File: src/rtl/sound_pkg.sv
// Shared types and default constants for the tone generator / demodulator pair.
// Latency: n/a (declarations only).
// Backpressure: n/a.
package sound_pkg;

    typedef enum logic {
        SEARCH = 1'b0,
        LOCKED = 1'b1
    } demod_state_t;

    localparam int DAC_PERIOD_DEFAULT     = 511;
    localparam int PITCH_BITWIDTH_DEFAULT = 9;
    localparam int TONE_PERIOD_W          = 16;
    localparam int LOSS_FRAMES_DEFAULT    = 16;

endpackage

File: src/rtl/sync2.sv
// Two-flop synchronizer for a single asynchronous level into the clk domain.
// Latency: 2 clk cycles from input change to q_o.
// Backpressure: none; pure level follower.
// Ports: clk, rst_n (async active-low, clears to 0), d_i async input, q_o synced output.
module sync2 (
    input  logic clk,
    input  logic rst_n,
    input  logic d_i,
    output logic q_o
);

    logic meta_q;
    logic sync_q;

    always_ff @(posedge clk or negedge rst_n) begin
        if (!rst_n) begin
            meta_q <= 1'b0;
            sync_q <= 1'b0;
        end else begin
            meta_q <= d_i;
            sync_q <= meta_q;
        end
    end

    assign q_o = sync_q;

endmodule

File: src/rtl/pwm_demod.sv
// Recovers one signed sample per PWM frame from a pos/neg PWM pair and measures tone period.
// Latency: 2 cycles pin-to-count; sample strobes the cycle after the last frame cycle.
// Backpressure: none; sample_valid/tone_valid are one-cycle strobes that cannot be stalled.
// Ports: clk, reset (async active-low), pwm_pos/pwm_neg async inputs; sample/sample_valid,
//        locked, tone_period/tone_valid, overlap_err (sticky) outputs.
module pwm_demod
    import sound_pkg::*;
#(
    parameter int PITCH_BITWIDTH = PITCH_BITWIDTH_DEFAULT,
    parameter int PERIOD         = DAC_PERIOD_DEFAULT,
    parameter int LOSS_FRAMES    = LOSS_FRAMES_DEFAULT
) (
    input  logic                            clk,
    input  logic                            reset,
    input  logic                            pwm_pos,
    input  logic                            pwm_neg,
    output logic signed [PITCH_BITWIDTH:0]  sample,
    output logic                            sample_valid,
    output logic                            locked,
    output logic [TONE_PERIOD_W-1:0]        tone_period,
    output logic                            tone_valid,
    output logic                            overlap_err
);

    localparam int FC_W  = (PERIOD > 0) ? $clog2(PERIOD + 1) : 1;
    localparam int SIL_W = $clog2(LOSS_FRAMES + 1);
    localparam logic [FC_W-1:0]  FC_LAST  = FC_W'(PERIOD);
    localparam logic [SIL_W-1:0] SIL_LAST = SIL_W'(LOSS_FRAMES - 1);

    logic s_pos, s_neg;
    logic s_pos_dly_q, s_neg_dly_q;

    demod_state_t                   state_q, state_d;
    logic [FC_W-1:0]                fc_q, fc_d;
    logic [PITCH_BITWIDTH-1:0]      pos_cnt_q, pos_cnt_d, neg_cnt_q, neg_cnt_d;
    logic [SIL_W-1:0]               silent_q, silent_d;
    logic signed [PITCH_BITWIDTH:0] sample_q, sample_d;
    logic                           sample_vld_q, sample_vld_d;
    logic [TONE_PERIOD_W-1:0]       frame_ctr_q, frame_ctr_d;
    logic [TONE_PERIOD_W-1:0]       tone_period_q, tone_period_d;
    logic                           tone_vld_q, tone_vld_d;
    logic                           last_neg_q, last_neg_d;
    logic                           seen_q, seen_d;
    logic                           overlap_q, overlap_d;

    sync2 u_sync_pos (.clk(clk), .rst_n(reset), .d_i(pwm_pos), .q_o(s_pos));
    sync2 u_sync_neg (.clk(clk), .rst_n(reset), .d_i(pwm_neg), .q_o(s_neg));

    // Counts including the current cycle, saturating at all-ones.
    logic [PITCH_BITWIDTH-1:0]      pos_inc, neg_inc;
    logic signed [PITCH_BITWIDTH:0] frame_sample;
    logic [TONE_PERIOD_W-1:0]       frame_inc;
    logic                           smp_pos, smp_neg, smp_silent, rise;

    assign pos_inc      = (s_pos && (pos_cnt_q != '1)) ? pos_cnt_q + 1'b1 : pos_cnt_q;
    assign neg_inc      = (s_neg && (neg_cnt_q != '1)) ? neg_cnt_q + 1'b1 : neg_cnt_q;
    assign frame_sample = $signed({1'b0, pos_inc}) - $signed({1'b0, neg_inc});
    assign smp_neg      = frame_sample[PITCH_BITWIDTH];
    assign smp_pos      = !frame_sample[PITCH_BITWIDTH] && (pos_inc != neg_inc);
    assign smp_silent   = (pos_inc == '0) && (neg_inc == '0);
    assign frame_inc    = (frame_ctr_q == '1) ? frame_ctr_q : frame_ctr_q + 1'b1;
    assign rise         = (s_pos && !s_pos_dly_q) || (s_neg && !s_neg_dly_q);

    always_comb begin
        state_d       = state_q;
        fc_d          = fc_q;
        pos_cnt_d     = pos_cnt_q;
        neg_cnt_d     = neg_cnt_q;
        silent_d      = silent_q;
        sample_d      = sample_q;
        sample_vld_d  = 1'b0;
        frame_ctr_d   = frame_ctr_q;
        tone_period_d = tone_period_q;
        tone_vld_d    = 1'b0;
        last_neg_d    = last_neg_q;
        seen_d        = seen_q;
        overlap_d     = overlap_q | (s_pos & s_neg);

        case (state_q)
            SEARCH: begin
                // The detecting cycle is frame cycle 0, so it is counted here.
                if (rise) begin
                    state_d   = LOCKED;
                    fc_d      = FC_W'(1);
                    pos_cnt_d = {{(PITCH_BITWIDTH-1){1'b0}}, s_pos};
                    neg_cnt_d = {{(PITCH_BITWIDTH-1){1'b0}}, s_neg};
                end
            end
            LOCKED: begin
                pos_cnt_d = pos_inc;
                neg_cnt_d = neg_inc;
                if (fc_q == FC_LAST) begin
                    fc_d         = '0;
                    pos_cnt_d    = '0;
                    neg_cnt_d    = '0;
                    sample_d     = frame_sample;
                    sample_vld_d = 1'b1;

                    // Crossing: positive sample after the last nonzero one was negative.
                    if (smp_pos && last_neg_q) begin
                        if (seen_q) begin
                            tone_period_d = frame_inc;
                            tone_vld_d    = 1'b1;
                        end
                        seen_d      = 1'b1;
                        frame_ctr_d = '0;
                    end else begin
                        frame_ctr_d = frame_inc;
                    end
                    if (smp_pos) last_neg_d = 1'b0;
                    if (smp_neg) last_neg_d = 1'b1;

                    if (smp_silent) begin
                        silent_d = silent_q + 1'b1;
                        if (silent_q == SIL_LAST) begin
                            state_d    = SEARCH;
                            silent_d   = '0;
                            last_neg_d = 1'b0;
                            seen_d     = 1'b0;
                        end
                    end else begin
                        silent_d = '0;
                    end
                end else begin
                    fc_d = fc_q + 1'b1;
                end
            end
            default: state_d = SEARCH;
        endcase
    end

    always_ff @(posedge clk or negedge reset) begin
        if (!reset) begin
            s_pos_dly_q   <= 1'b0;
            s_neg_dly_q   <= 1'b0;
            state_q       <= SEARCH;
            fc_q          <= '0;
            pos_cnt_q     <= '0;
            neg_cnt_q     <= '0;
            silent_q      <= '0;
            sample_q      <= '0;
            sample_vld_q  <= 1'b0;
            frame_ctr_q   <= '0;
            tone_period_q <= '0;
            tone_vld_q    <= 1'b0;
            last_neg_q    <= 1'b0;
            seen_q        <= 1'b0;
            overlap_q     <= 1'b0;
        end else begin
            s_pos_dly_q   <= s_pos;
            s_neg_dly_q   <= s_neg;
            state_q       <= state_d;
            fc_q          <= fc_d;
            pos_cnt_q     <= pos_cnt_d;
            neg_cnt_q     <= neg_cnt_d;
            silent_q      <= silent_d;
            sample_q      <= sample_d;
            sample_vld_q  <= sample_vld_d;
            frame_ctr_q   <= frame_ctr_d;
            tone_period_q <= tone_period_d;
            tone_vld_q    <= tone_vld_d;
            last_neg_q    <= last_neg_d;
            seen_q        <= seen_d;
            overlap_q     <= overlap_d;
        end
    end

    assign sample       = sample_q;
    assign sample_valid = sample_vld_q;
    assign locked       = (state_q == LOCKED);
    assign tone_period  = tone_period_q;
    assign tone_valid   = tone_vld_q;
    assign overlap_err  = overlap_q;

endmodule
File: config.mk
export PLATFORM = asap7
export DESIGN_NAME = pwm_demod
export DESIGN_NICKNAME = d
export VERILOG_FILES = /design/src/rtl/sound_pkg.sv /design/src/rtl/sync2.sv /design/src/rtl/pwm_demod.sv
export SDC_FILE = /design/constraint.sdc
export NUM_CORES = 1
export LEC_CHECK = 0
export BUFFER_PORTS_ARGS = -buffer_cell BUFx4_ASAP7_75t_R
export CAP_MARGIN = 20
export CORE_ASPECT_RATIO = 0.7
export CORE_MARGIN = 1.5
export CORE_UTILIZATION = 55
export CORNER = TC
export CTS_CLUSTER_DIAMETER = 15
export DETAILED_ROUTE_END_ITERATION = 10
export PLACE_DENSITY = 0.79
export SKIP_LAST_GASP = 1
export SLEW_MARGIN = 20
export SYNTH_ARGS = -nofsm -noshare
export SYNTH_HDL_FRONTEND = slang
export SYNTH_SLANG_ARGS = --single-unit
File: constraint.sdc
# times in ps, capacitances in fF
create_clock -name clk -period 490 [get_ports clk]
set_input_delay 73.5 -clock clk [delete_from_list [all_inputs] [get_ports clk]]
set_output_delay 73.5 -clock clk [all_outputs]
set_load 10 [all_outputs]
==> results.tsv, run 1 <==
stage	metric	value	unit
timing	skew	4.93	ps
drt	postRouteAntennaNets	0	
floorplanning	rows	36	
timing	fmax	2080	MHz
worst_setup_path	r2r_start	pos_cnt_q[7]	
grt	gr-total-overflow	0	
grt	grt_pass1_wl	2550	um
synth	yosys-top-cells-count	DFFASRHQNx1 (86), INVx1 (65), AO21x1 (50)	
floorplanning	die_h	13.0	um
synth	synthTopCellsByArea	DFFASRHQNx1 (41%), AO21x1 (5.5%), NAND2x1 (4.2%), INVx1 (3.6%), XNOR2x2 (3.5%)	
floorplanning	core	139	um2
synth	ys_seq_elements	86	
floorplanning	die_area	226	um2
status	status	finished, final reports clean	
hold_path	whs_endpoint	u_sync_pos.meta_q	
drt	wirelength	1600	um
timing	setup_viol	0	
synth	ys_warn_count	1	
timing	drv_slew	0	
final_layout	nNetsFinal	708	
pwr	irDropWorstVdd	3520	uV
placement	hpwl	1180	um
timing	slew_headroom	0.327	
worst_setup_path	cp.required	536	ps
synth	yosysMostFrequentCell	DFFASRHQNx1	
clock_network	root_buffer	BUFx4	
drt	wire_per_inst	2.05	um
clock_network	clk_pin_slew	29	ps
clock_network	clock-sinks	86	
synth	synthArstFlopShare	1.00	
final_layout	multi_input_comb_area	41.1	um2
synth	synthCells	557	
clock_network	cts_max_level	3	
synth	yosys.area.top_type	DFFASRHQNx1	
timing	finalCritPeriodShare	0.980	
clock_network	clk-insertion-delay-late	66	ps
clock_network	cts_made_buffers	9	
timing	min_period	480	ps
drt	first_pass_iters	4	
synth	yosysSeqAreaShare	0.413	
timing	worst_hold_slack	10.9	ps
timing	finalSetupTns	0	ps
drt	first_iter_violations	197	
drt	via_per_inst	7.46	
clock_network	hold_buffers	0	
timing	setup_ws	9.80	ps
pwr	finalPower	772	uW
final_layout	final_area	91.5	um2
worst_setup_path	reg2reg_slack	10	ps
worst_setup_path	crit_path_start_kind	flop	
synth	synth_area_per_cell	0.142	um2
hold_path	hold_start	pwm_pos	
worst_setup_path	cp_max_fo	6	
synth	synth_flop_cell	DFFASRHQNx1	
clock_network	cts_tree	built	
drt	via_count	5821	
final_layout	antennaDiodeCount	0	
worst_setup_path	cp.arrival	527	ps
worst_setup_path	r2r-end	sample[8]	
drt	drcViolationCount	0	
final_layout	drive_gt1_frac	0.318	
placement	io_buffer_count	33	
synth	synth.cell_area	79.0	um2
worst_setup_path	startpoint	pos_cnt_q[7]	
placement	post-place-ws	-2.25	ps
final_layout	seq_area	32.6	um2
grt	grt_max_degree	87	
worst_setup_path	worstSetupEndpointType	flop	
hold_path	holdPathStages	1	
final_layout	n_fill_cell	735	
grt	grt_pass1_vias	5084	
final_layout	synthToLayoutAreaGrowth	15.8	%
worst_setup_path	worstRegToRegCells	12	
timing	tightest_slew	215	ps
worst_setup_path	critPathKind	reg -> reg	
grt	grt_usage	0.0857	
placement	gp_congestion	0.565	
floorplanning	io_pins	34	
synth	synth_top_area_frac	0.413	
floorplanning	start_util	0.568	
placement	detailed_place.area	88.2	um2
job	maxCapViolations	0	
hold_path	min_path_type	in -> reg	
synth	synth_cell_types	48	
clock_network	cts_buffer_depth	2	
pwr	p_leak	0.0733	uW
pwr	p_per_area	8430	nW/um2
timing	hold_violations	0	
floorplanning	die_w	17.3	um
-- cell type report --
class | count | area share
Clock buffer | 11 | 0.0131
Clock inverter | 5 | 0.00781
Inverter | 66 | 0.0317
Multi-Input combinational cell | 378 | 0.449
Sequential cell | 86 | 0.356
Tap cell | 72 | 0.0229
Tie cell | 86 | 0.0411
Timing Repair Buffer | 76 | 0.0785
-- per-layer routing --
layer	wire length [um]	share of wire	vias to the layer above	global-route usage
M5	26	0.016	2	0.0127
M6	0	0	0	0
M1	-	-	2119	-
M2	628	0.39	3169	0.226
M7	0	0	-	0
M3	722	0.45	490	0.156
M4	221	0.14	41	0.0256
-- metrics by stage --
| stage | util | cells |
|---|---|---|
| 5_1_grt | 0.658 | 780 |
| 3_3_place_gp | 0.634 | 749 |
| 4_1_cts | 0.649 | 767 |
| 3_5_place_dp | 0.634 | 749 |
| 2_1_floorplan | - | 642 |
| 6_report | 0.658 | 780 |
-- worst max path at each step --
stage / end / cells after the start / slack [ps]
2_1_floorplan: sample[8] / 14 / 5
3_3_place_gp: sample[8] / 12 / 8
3_5_place_dp: sample[8] / 12 / -2
4_1_cts: tone_period[10] / 9 / 0.05
5_1_grt: sample[8] / 12 / -4
6_report: sample[8] / 12 / 10
-- cell families (layout without fill, tap and decap cells) --
logic type,Yosys count,after routing,share of synthesized area
other cells,1,86,0.000554
fa+ha+maj,8,8,0.0144
compound gates,152,152,0.217
xor+xnor,24,24,0.0487
buf+inv,93,158,0.0696
flops,86,86,0.413
simple gates,193,194,0.237
-- report_power, final --
group	switching, uW	leakage, uW	internal [uW]
Sequential	24.8	0.0132	174
Combinational	237	0.0580	208
Clock	77.9	0.00206	50.0
Total	339	0.0733	432
-- critical path: stages (launching register included) --
cell         delay [ps]
DFFASRHQNx1          65
OR5x2                72
OA31x2               32
OA221x2              38
FAx1                 41
AND2x2               31
OR2x2                19
OA222x2              33
OA222x2              34
MAJx2                25
AO221x1              32
AOI211x1             20
AOI211x1             18
-- sequential cells by signal, summed over array words and instances, names as in the netlist, 5 cells and up --
register     flops
tone_period     16
fc_q             9
pos_cnt_q        9
sample          10
neg_cnt_q        9
silent_q         5
frame_ctr_q     16
-- what timing repair did --
item | 4_1_cts | 5_1_grt
pin swaps | 2 | 13
cloned | 0 | 1
setup endpoints to repair | 1 | 22
setup buffers | 2 | 12
gates resized for setup | 1 | 2
-- layout by cell type (no fill, tap or decap), types with 21 or more instances in the layout --
master       count
NOR2x1          21
OA21x2          25
OR3x1           22
NAND2x1         38
TIEHIx1         86
AO21x1          49
AND2x2          26
OAI21x1         23
DFFASRHQNx1     86
BUFx4           42
INVx1           65
BUFx3           42
No activity file was read; power rests on OpenSTA's default activity.
==> run 2: changes to the inputs <==
Settings changed: PLACE_DENSITY 0.79 to 0.76.
Clock period 490 ps to 590 ps, I/O delays scaled along.
==> run 2 against run 1 <==
  * Count of clock-buffer cells in the layout down 1
  * Utilization down 2.7 points
  * Largest power group unchanged
  * Maximum frequency down 9.7%
  * Worst setup slack better by 48 ps
  * Critical endpoint is now frame_ctr_q[2]
==> results.tsv, run 2 (synthesis results as in run 1) <==
stage	metric	value	unit
clock_network	hold_buffers	0	
final_layout	drive_gt1_frac	0.276	
worst_setup_path	reg2reg_slack	58	ps
worst_setup_path	cp.required	636	ps
drt	via_per_inst	7.35	
floorplanning	die_h	13.0	um
timing	fmax	1880	MHz
grt	gr-total-overflow	0	
timing	finalCritPeriodShare	0.902	
timing	rsz0062_at_grt	no	
drt	postRouteAntennaNets	0	
clock_network	cts_made_buffers	9	
final_layout	nNetsFinal	670	
timing	hold_violations	0	
clock_network	root_buffer	BUFx4	
floorplanning	die_w	17.3	um
drt	via_count	5457	
pwr	irDropWorstVdd	3070	uV
floorplanning	die_area	226	um2
worst_setup_path	r2r-end	frame_ctr_q[2]	
clock_network	post-cts-setup-buffers	0	
pwr	finalPower	603	uW
drt	first_iter_violations	113	
status	status	finished, final reports clean	
hold_path	whs_endpoint	u_sync_pos.meta_q	
grt	grt_usage	0.0832	
clock_network	cts_resized	0	
worst_setup_path	worstRegToRegCells	10	
hold_path	holdPathStages	1	
timing	setup_ws	58.1	ps
floorplanning	rows	36	
timing	worst_hold_slack	28.2	ps
grt	grt_pass1_wl	2460	um
final_layout	layout_common_cells	DFFASRHQNx1 (86), TIEHIx1 (86), INVx1 (65), AO21x1 (50), BUFx4 (42)	
job	maxCapViolations	0	
worst_setup_path	crit_path_start_kind	flop	
floorplanning	start_util	0.568	
drt	wire_per_inst	2.04	um
timing	drv_slew	0	
final_layout	antennaDiodeCount	0	
final_layout	synthToLayoutAreaGrowth	11.1	%
floorplanning	core	139	um2
worst_setup_path	worstSetupEndpointType	flop	
worst_setup_path	cp.arrival	578	ps
timing	finalSetupTns	0	ps
clock_network	cts_buffer_depth	2	
timing	setup_viol	0	
clock_network	cts_tree	built	
drt	first_pass_iters	4	
clock_network	clk_pin_slew	26	ps
clock_network	clock-sinks	86	
placement	gp_congestion	0.570	
clock_network	clk-insertion-delay-late	66	ps
worst_setup_path	critPathKind	reg -> reg	
timing	tightest_slew	225	ps
placement	post-place-ws	63.8	ps
timing	skew	4.63	ps
placement	io_buffer_count	33	
floorplanning	io_pins	34	
hold_path	min_path_type	in -> reg	
clock_network	cts_max_level	3	
timing	slew_headroom	0.297	
placement	hpwl	1130	um
pwr	p_per_area	6860	nW/um2
drt	drcViolationCount	0	
hold_path	hold_start	pwm_pos	
drt	wirelength	1510	um
grt	grt_max_degree	67	
worst_setup_path	cp_max_fo	13	
pwr	p_leak	0.0675	uW
worst_setup_path	r2r_start	u_sync_neg.q_o	
timing	min_period	532	ps
grt	grt_pass1_vias	4934	
## run 2: cell types whose count changed in the layout (fill, tap and decap cells not counted), sizes merged
cell / previous run / this run
CKINVDC: 1 / 0
BUF: 87 / 49
INV: 70 / 72
NAND2: 41 / 40
## run 2: stage by stage
step / area, um2 / utilization / instances
finish: 87.8 / 0.631 / 742
global placement: 86.3 / 0.620 / 726
floorplan: 82.7 / - / 642
detailed placement: 86.3 / 0.620 / 726
CTS: 87.8 / 0.631 / 742
global route: 87.8 / 0.631 / 742
## run 2: metal layers
layer / wire (um) / GRT usage
M4: 185 / 0.0249
M2: 627 / 0.225
M5: 25 / 0.0143
M6: 0 / 0
M7: 0 / 0
M3: 673 / 0.145
## run 2: worst max-delay path by stage
| stage | start | endpoint | slack (ps) | cells past startpoint |
|---|---|---|---|---|
| 3_3_place_gp | u_sync_neg.q_o | frame_ctr_q[2] | 71 | 10 |
| 3_5_place_dp | u_sync_neg.q_o | frame_ctr_q[2] | 64 | 10 |
| 2_1_floorplan | pos_cnt_q[5] | sample[8] | 105 | 14 |
| 5_1_grt | pos_cnt_q[5] | sample[8] | 40 | 12 |
| 4_1_cts | u_sync_neg.q_o | frame_ctr_q[2] | 62 | 10 |
| 6_report | u_sync_neg.q_o | frame_ctr_q[2] | 58 | 10 |
## run 2: where the power goes
| part | internal (uW) | leakage [uW] | switching, uW |
|---|---|---|---|
| Combinational | 151 | 0.0524 | 173 |
| Sequential | 145 | 0.0132 | 34.3 |
| Clock | 34.9 | 0.00183 | 64.6 |
## run 2: layout make-up
cell class                 count  area [um2]
clock inverter                 6       0.569
sequential                    86        32.6
fill                         714        51.3
timing repair buffer          39        4.01
tie                           86        3.76
clock buffer                  10       0.991
tap                           72        2.10
inverter                      66        2.90
multi-input combinational    377        40.9
## run 2: critical path, stage by stage (launching register included)
cell	delay, ps
DFFASRHQNx1	86
OR5x1	63
AO21x2	36
OR5x2	67
AO21x2	36
AND3x2	24
AND2x4	20
AO221x1	67
BUFx3	42
AO21x1	43
OAI22x1	23
==> run 3: changes to the inputs <==
Settings changed: RECOVER_POWER from default to 100.
==> run 3 against run 2 <==
  * The flow now finishes with violations (max-slew violations)
  * Worst setup slack worse by 17 ps
  * Highest routed layer unchanged
  * Count of clock-buffer cells in the layout unchanged
  * Critical path type unchanged
  * Sequential share of layout area up 0.52 points
  * Register-to-register slack worse by 17 ps
==> results.tsv, run 3 (synthesis results as in run 1) <==
stage	metric	value	unit
worst_setup_path	path_buf_inv	1	
floorplanning	die_area	226	um2
floorplanning	die_w	17.3	um
status	violations	max-slew violations	
final_layout	layout_common_cells	DFFASRHQNx1 (86), TIEHIx1 (86), INVx1 (65), AO21x1 (52), NAND2x1 (39)	
worst_setup_path	cp.required	642	ps
timing	tightest_slew	323	ps
worst_setup_path	crit_path_start_kind	flop	
final_layout	nNetsFinal	670	
final_layout	n_fill_cell	737	
timing	hold_violations	0	
floorplanning	start_util	0.568	
placement	gp_congestion	0.570	
drt	routed-wl-m4	182	um
worst_setup_path	cpMostUsedCell	AO21x1	
worst_setup_path	cp_max_fo	13	
pwr	p_int	325	uW
floorplanning	die_h	13.0	um
pwr	switchingPower	269	uW
worst_setup_path	critPathKind	reg -> reg	
pwr	power_frac_seq	0.301	
floorplanning	core	139	um2
floorplanning	rows	36	
worst_setup_path	crit_family	simple AND/OR/NAND/NOR gates	
grt	grt_max_degree	67	
placement	post-place-ws	63.8	ps
drt	first_pass_iters	3	
job	maxCapViolations	0	
clock_network	cts_tree	built	
pwr	p_per_area	6860	nW/um2
pwr	p_clk_frac	0.167	
clock_network	cts_buffer_depth	2	
grt	grt_usage	0.0832	
clock_network	clock-sinks	86	
drt	dr_wl_m3	668	um
timing	finalSetupTns	0	ps
worst_setup_path	critical-path-max-stage-delay	86	ps
final_layout	synthToLayoutAreaGrowth	9.59	%
final_layout	drive_gt1_frac	0.269	
final_layout	final_area	86.6	um2
timing	drv_slew	17	
timing	finalCritPeriodShare	0.930	
pwr	pwr-share-comb	0.531	
status	status	finished with violations	
drt	via_count	5464	
drt	via_per_inst	7.36	
placement	io_buffer_count	33	
timing	min_period	548	ps
clock_network	post-cts-setup-buffers	0	
placement	detailed_place.area	86.3	um2
placement	hpwl	1130	um
final_layout	seq_area	32.6	um2
hold_path	min_path_type	in -> reg	
pwr	irDropWorstVdd	3070	uV
worst_setup_path	cp.arrival	601	ps
clock_network	clk-insertion-delay-late	67	ps
clock_network	cts_max_level	3	
drt	wirelength	1510	um
grt	gr-total-overflow	0	
final_layout	antennaDiodeCount	0	
clock_network	clk_pin_slew	29	ps
timing	setup_ws	41.6	ps
pwr	switching_share	0.453	
worst_setup_path	worstSetupEndpointType	flop	
clock_network	cts_resized	0	
timing	setup_viol	0	
drt	postRouteAntennaNets	0	
grt	grt_pass1_vias	4934	
clock_network	root_buffer	BUFx4	
pwr	p_leak	0.0636	uW
worst_setup_path	cp_slowest_cell	DFFASRHQNx1	
drt	wl_m2	632	um
timing	fmax	1820	MHz
floorplanning	io_pins	34	
drt	drcViolationCount	0	
final_layout	multi_input_comb_area	40.8	um2
timing	slew_headroom	-0.0102	
timing	rsz0062_at_grt	no	
clock_network	cts_made_buffers	9	
drt	wire_per_inst	2.03	um
grt	grt_pass1_wl	2460	um
clock_network	hold_buffers	0	
drt	first_iter_violations	105	
timing	skew	5.01	ps
worst_setup_path	cp_cell_sequence	OR5x1, AND5x1, XOR2x2, AO21x1, AND3x1, AND2x4, AO221x1, BUFx2, AND4x2, AO21x1	
## run 3: power by group through the flow
stage               Clock [uW]  Combinational (uW)  Sequential [uW]
floorplan                    0                 325              169
global placement             0                 319              181
detailed placement           0                 322              183
CTS                        102                 324              179
global route               106                 331              181
finish                    99.5                 316              179
## run 3: path summary, 6_finish.rpt
kind,startpoint,to,slack [ps],cells after the start
max,pos_cnt_q[5],tone_period[8],42,10
min,pwm_pos,u_sync_pos.meta_q,28,1
max reg2reg,pos_cnt_q[5],tone_period[8],42,10
min reg2reg,u_sync_neg.meta_q,u_sync_neg.q_o,45,1
max in group asynchronous,reset,sample[8],341,2
min in group asynchronous,reset,fc_q[3],63,1
## run 3: layer usage
metal | track usage | share of wire
M2 | 0.225 | 0.42
M3 | 0.145 | 0.44
M4 | 0.0249 | 0.12
M5 | 0.0143 | 0.017
M6 | 0 | 0
M7 | 0 | 0
## run 3: stage by stage
step,total power [uW],util,std cells,hold WS (ps)
3_5_place_dp,505,0.620,726,47.7
3_3_place_gp,501,0.620,726,46.9
2_1_floorplan,494,-,642,46.6
6_report,594,0.623,742,28.2
5_1_grt,618,0.623,742,23.2
4_1_cts,604,0.631,742,26.2
## run 3: worst reg2reg max path, stage delays in order, from the launching register on
cell and delay (ps):
DFFASRHQNx1 86, OR5x1 76, AND5x1 41, XOR2x2 46
AO21x1 35, AND3x1 38, AND2x4 24, AO221x1 68
BUFx2 58, AND4x2 46, AO21x1 17
## run 3: final cells by class
type,instances,share of cell area
clock inverter,6,0.00657
tie,86,0.0434
multi-input combinational,377,0.471
timing repair buffer,39,0.0337
sequential,86,0.376
tap,72,0.0242
inverter,66,0.0335
clock buffer,10,0.0114
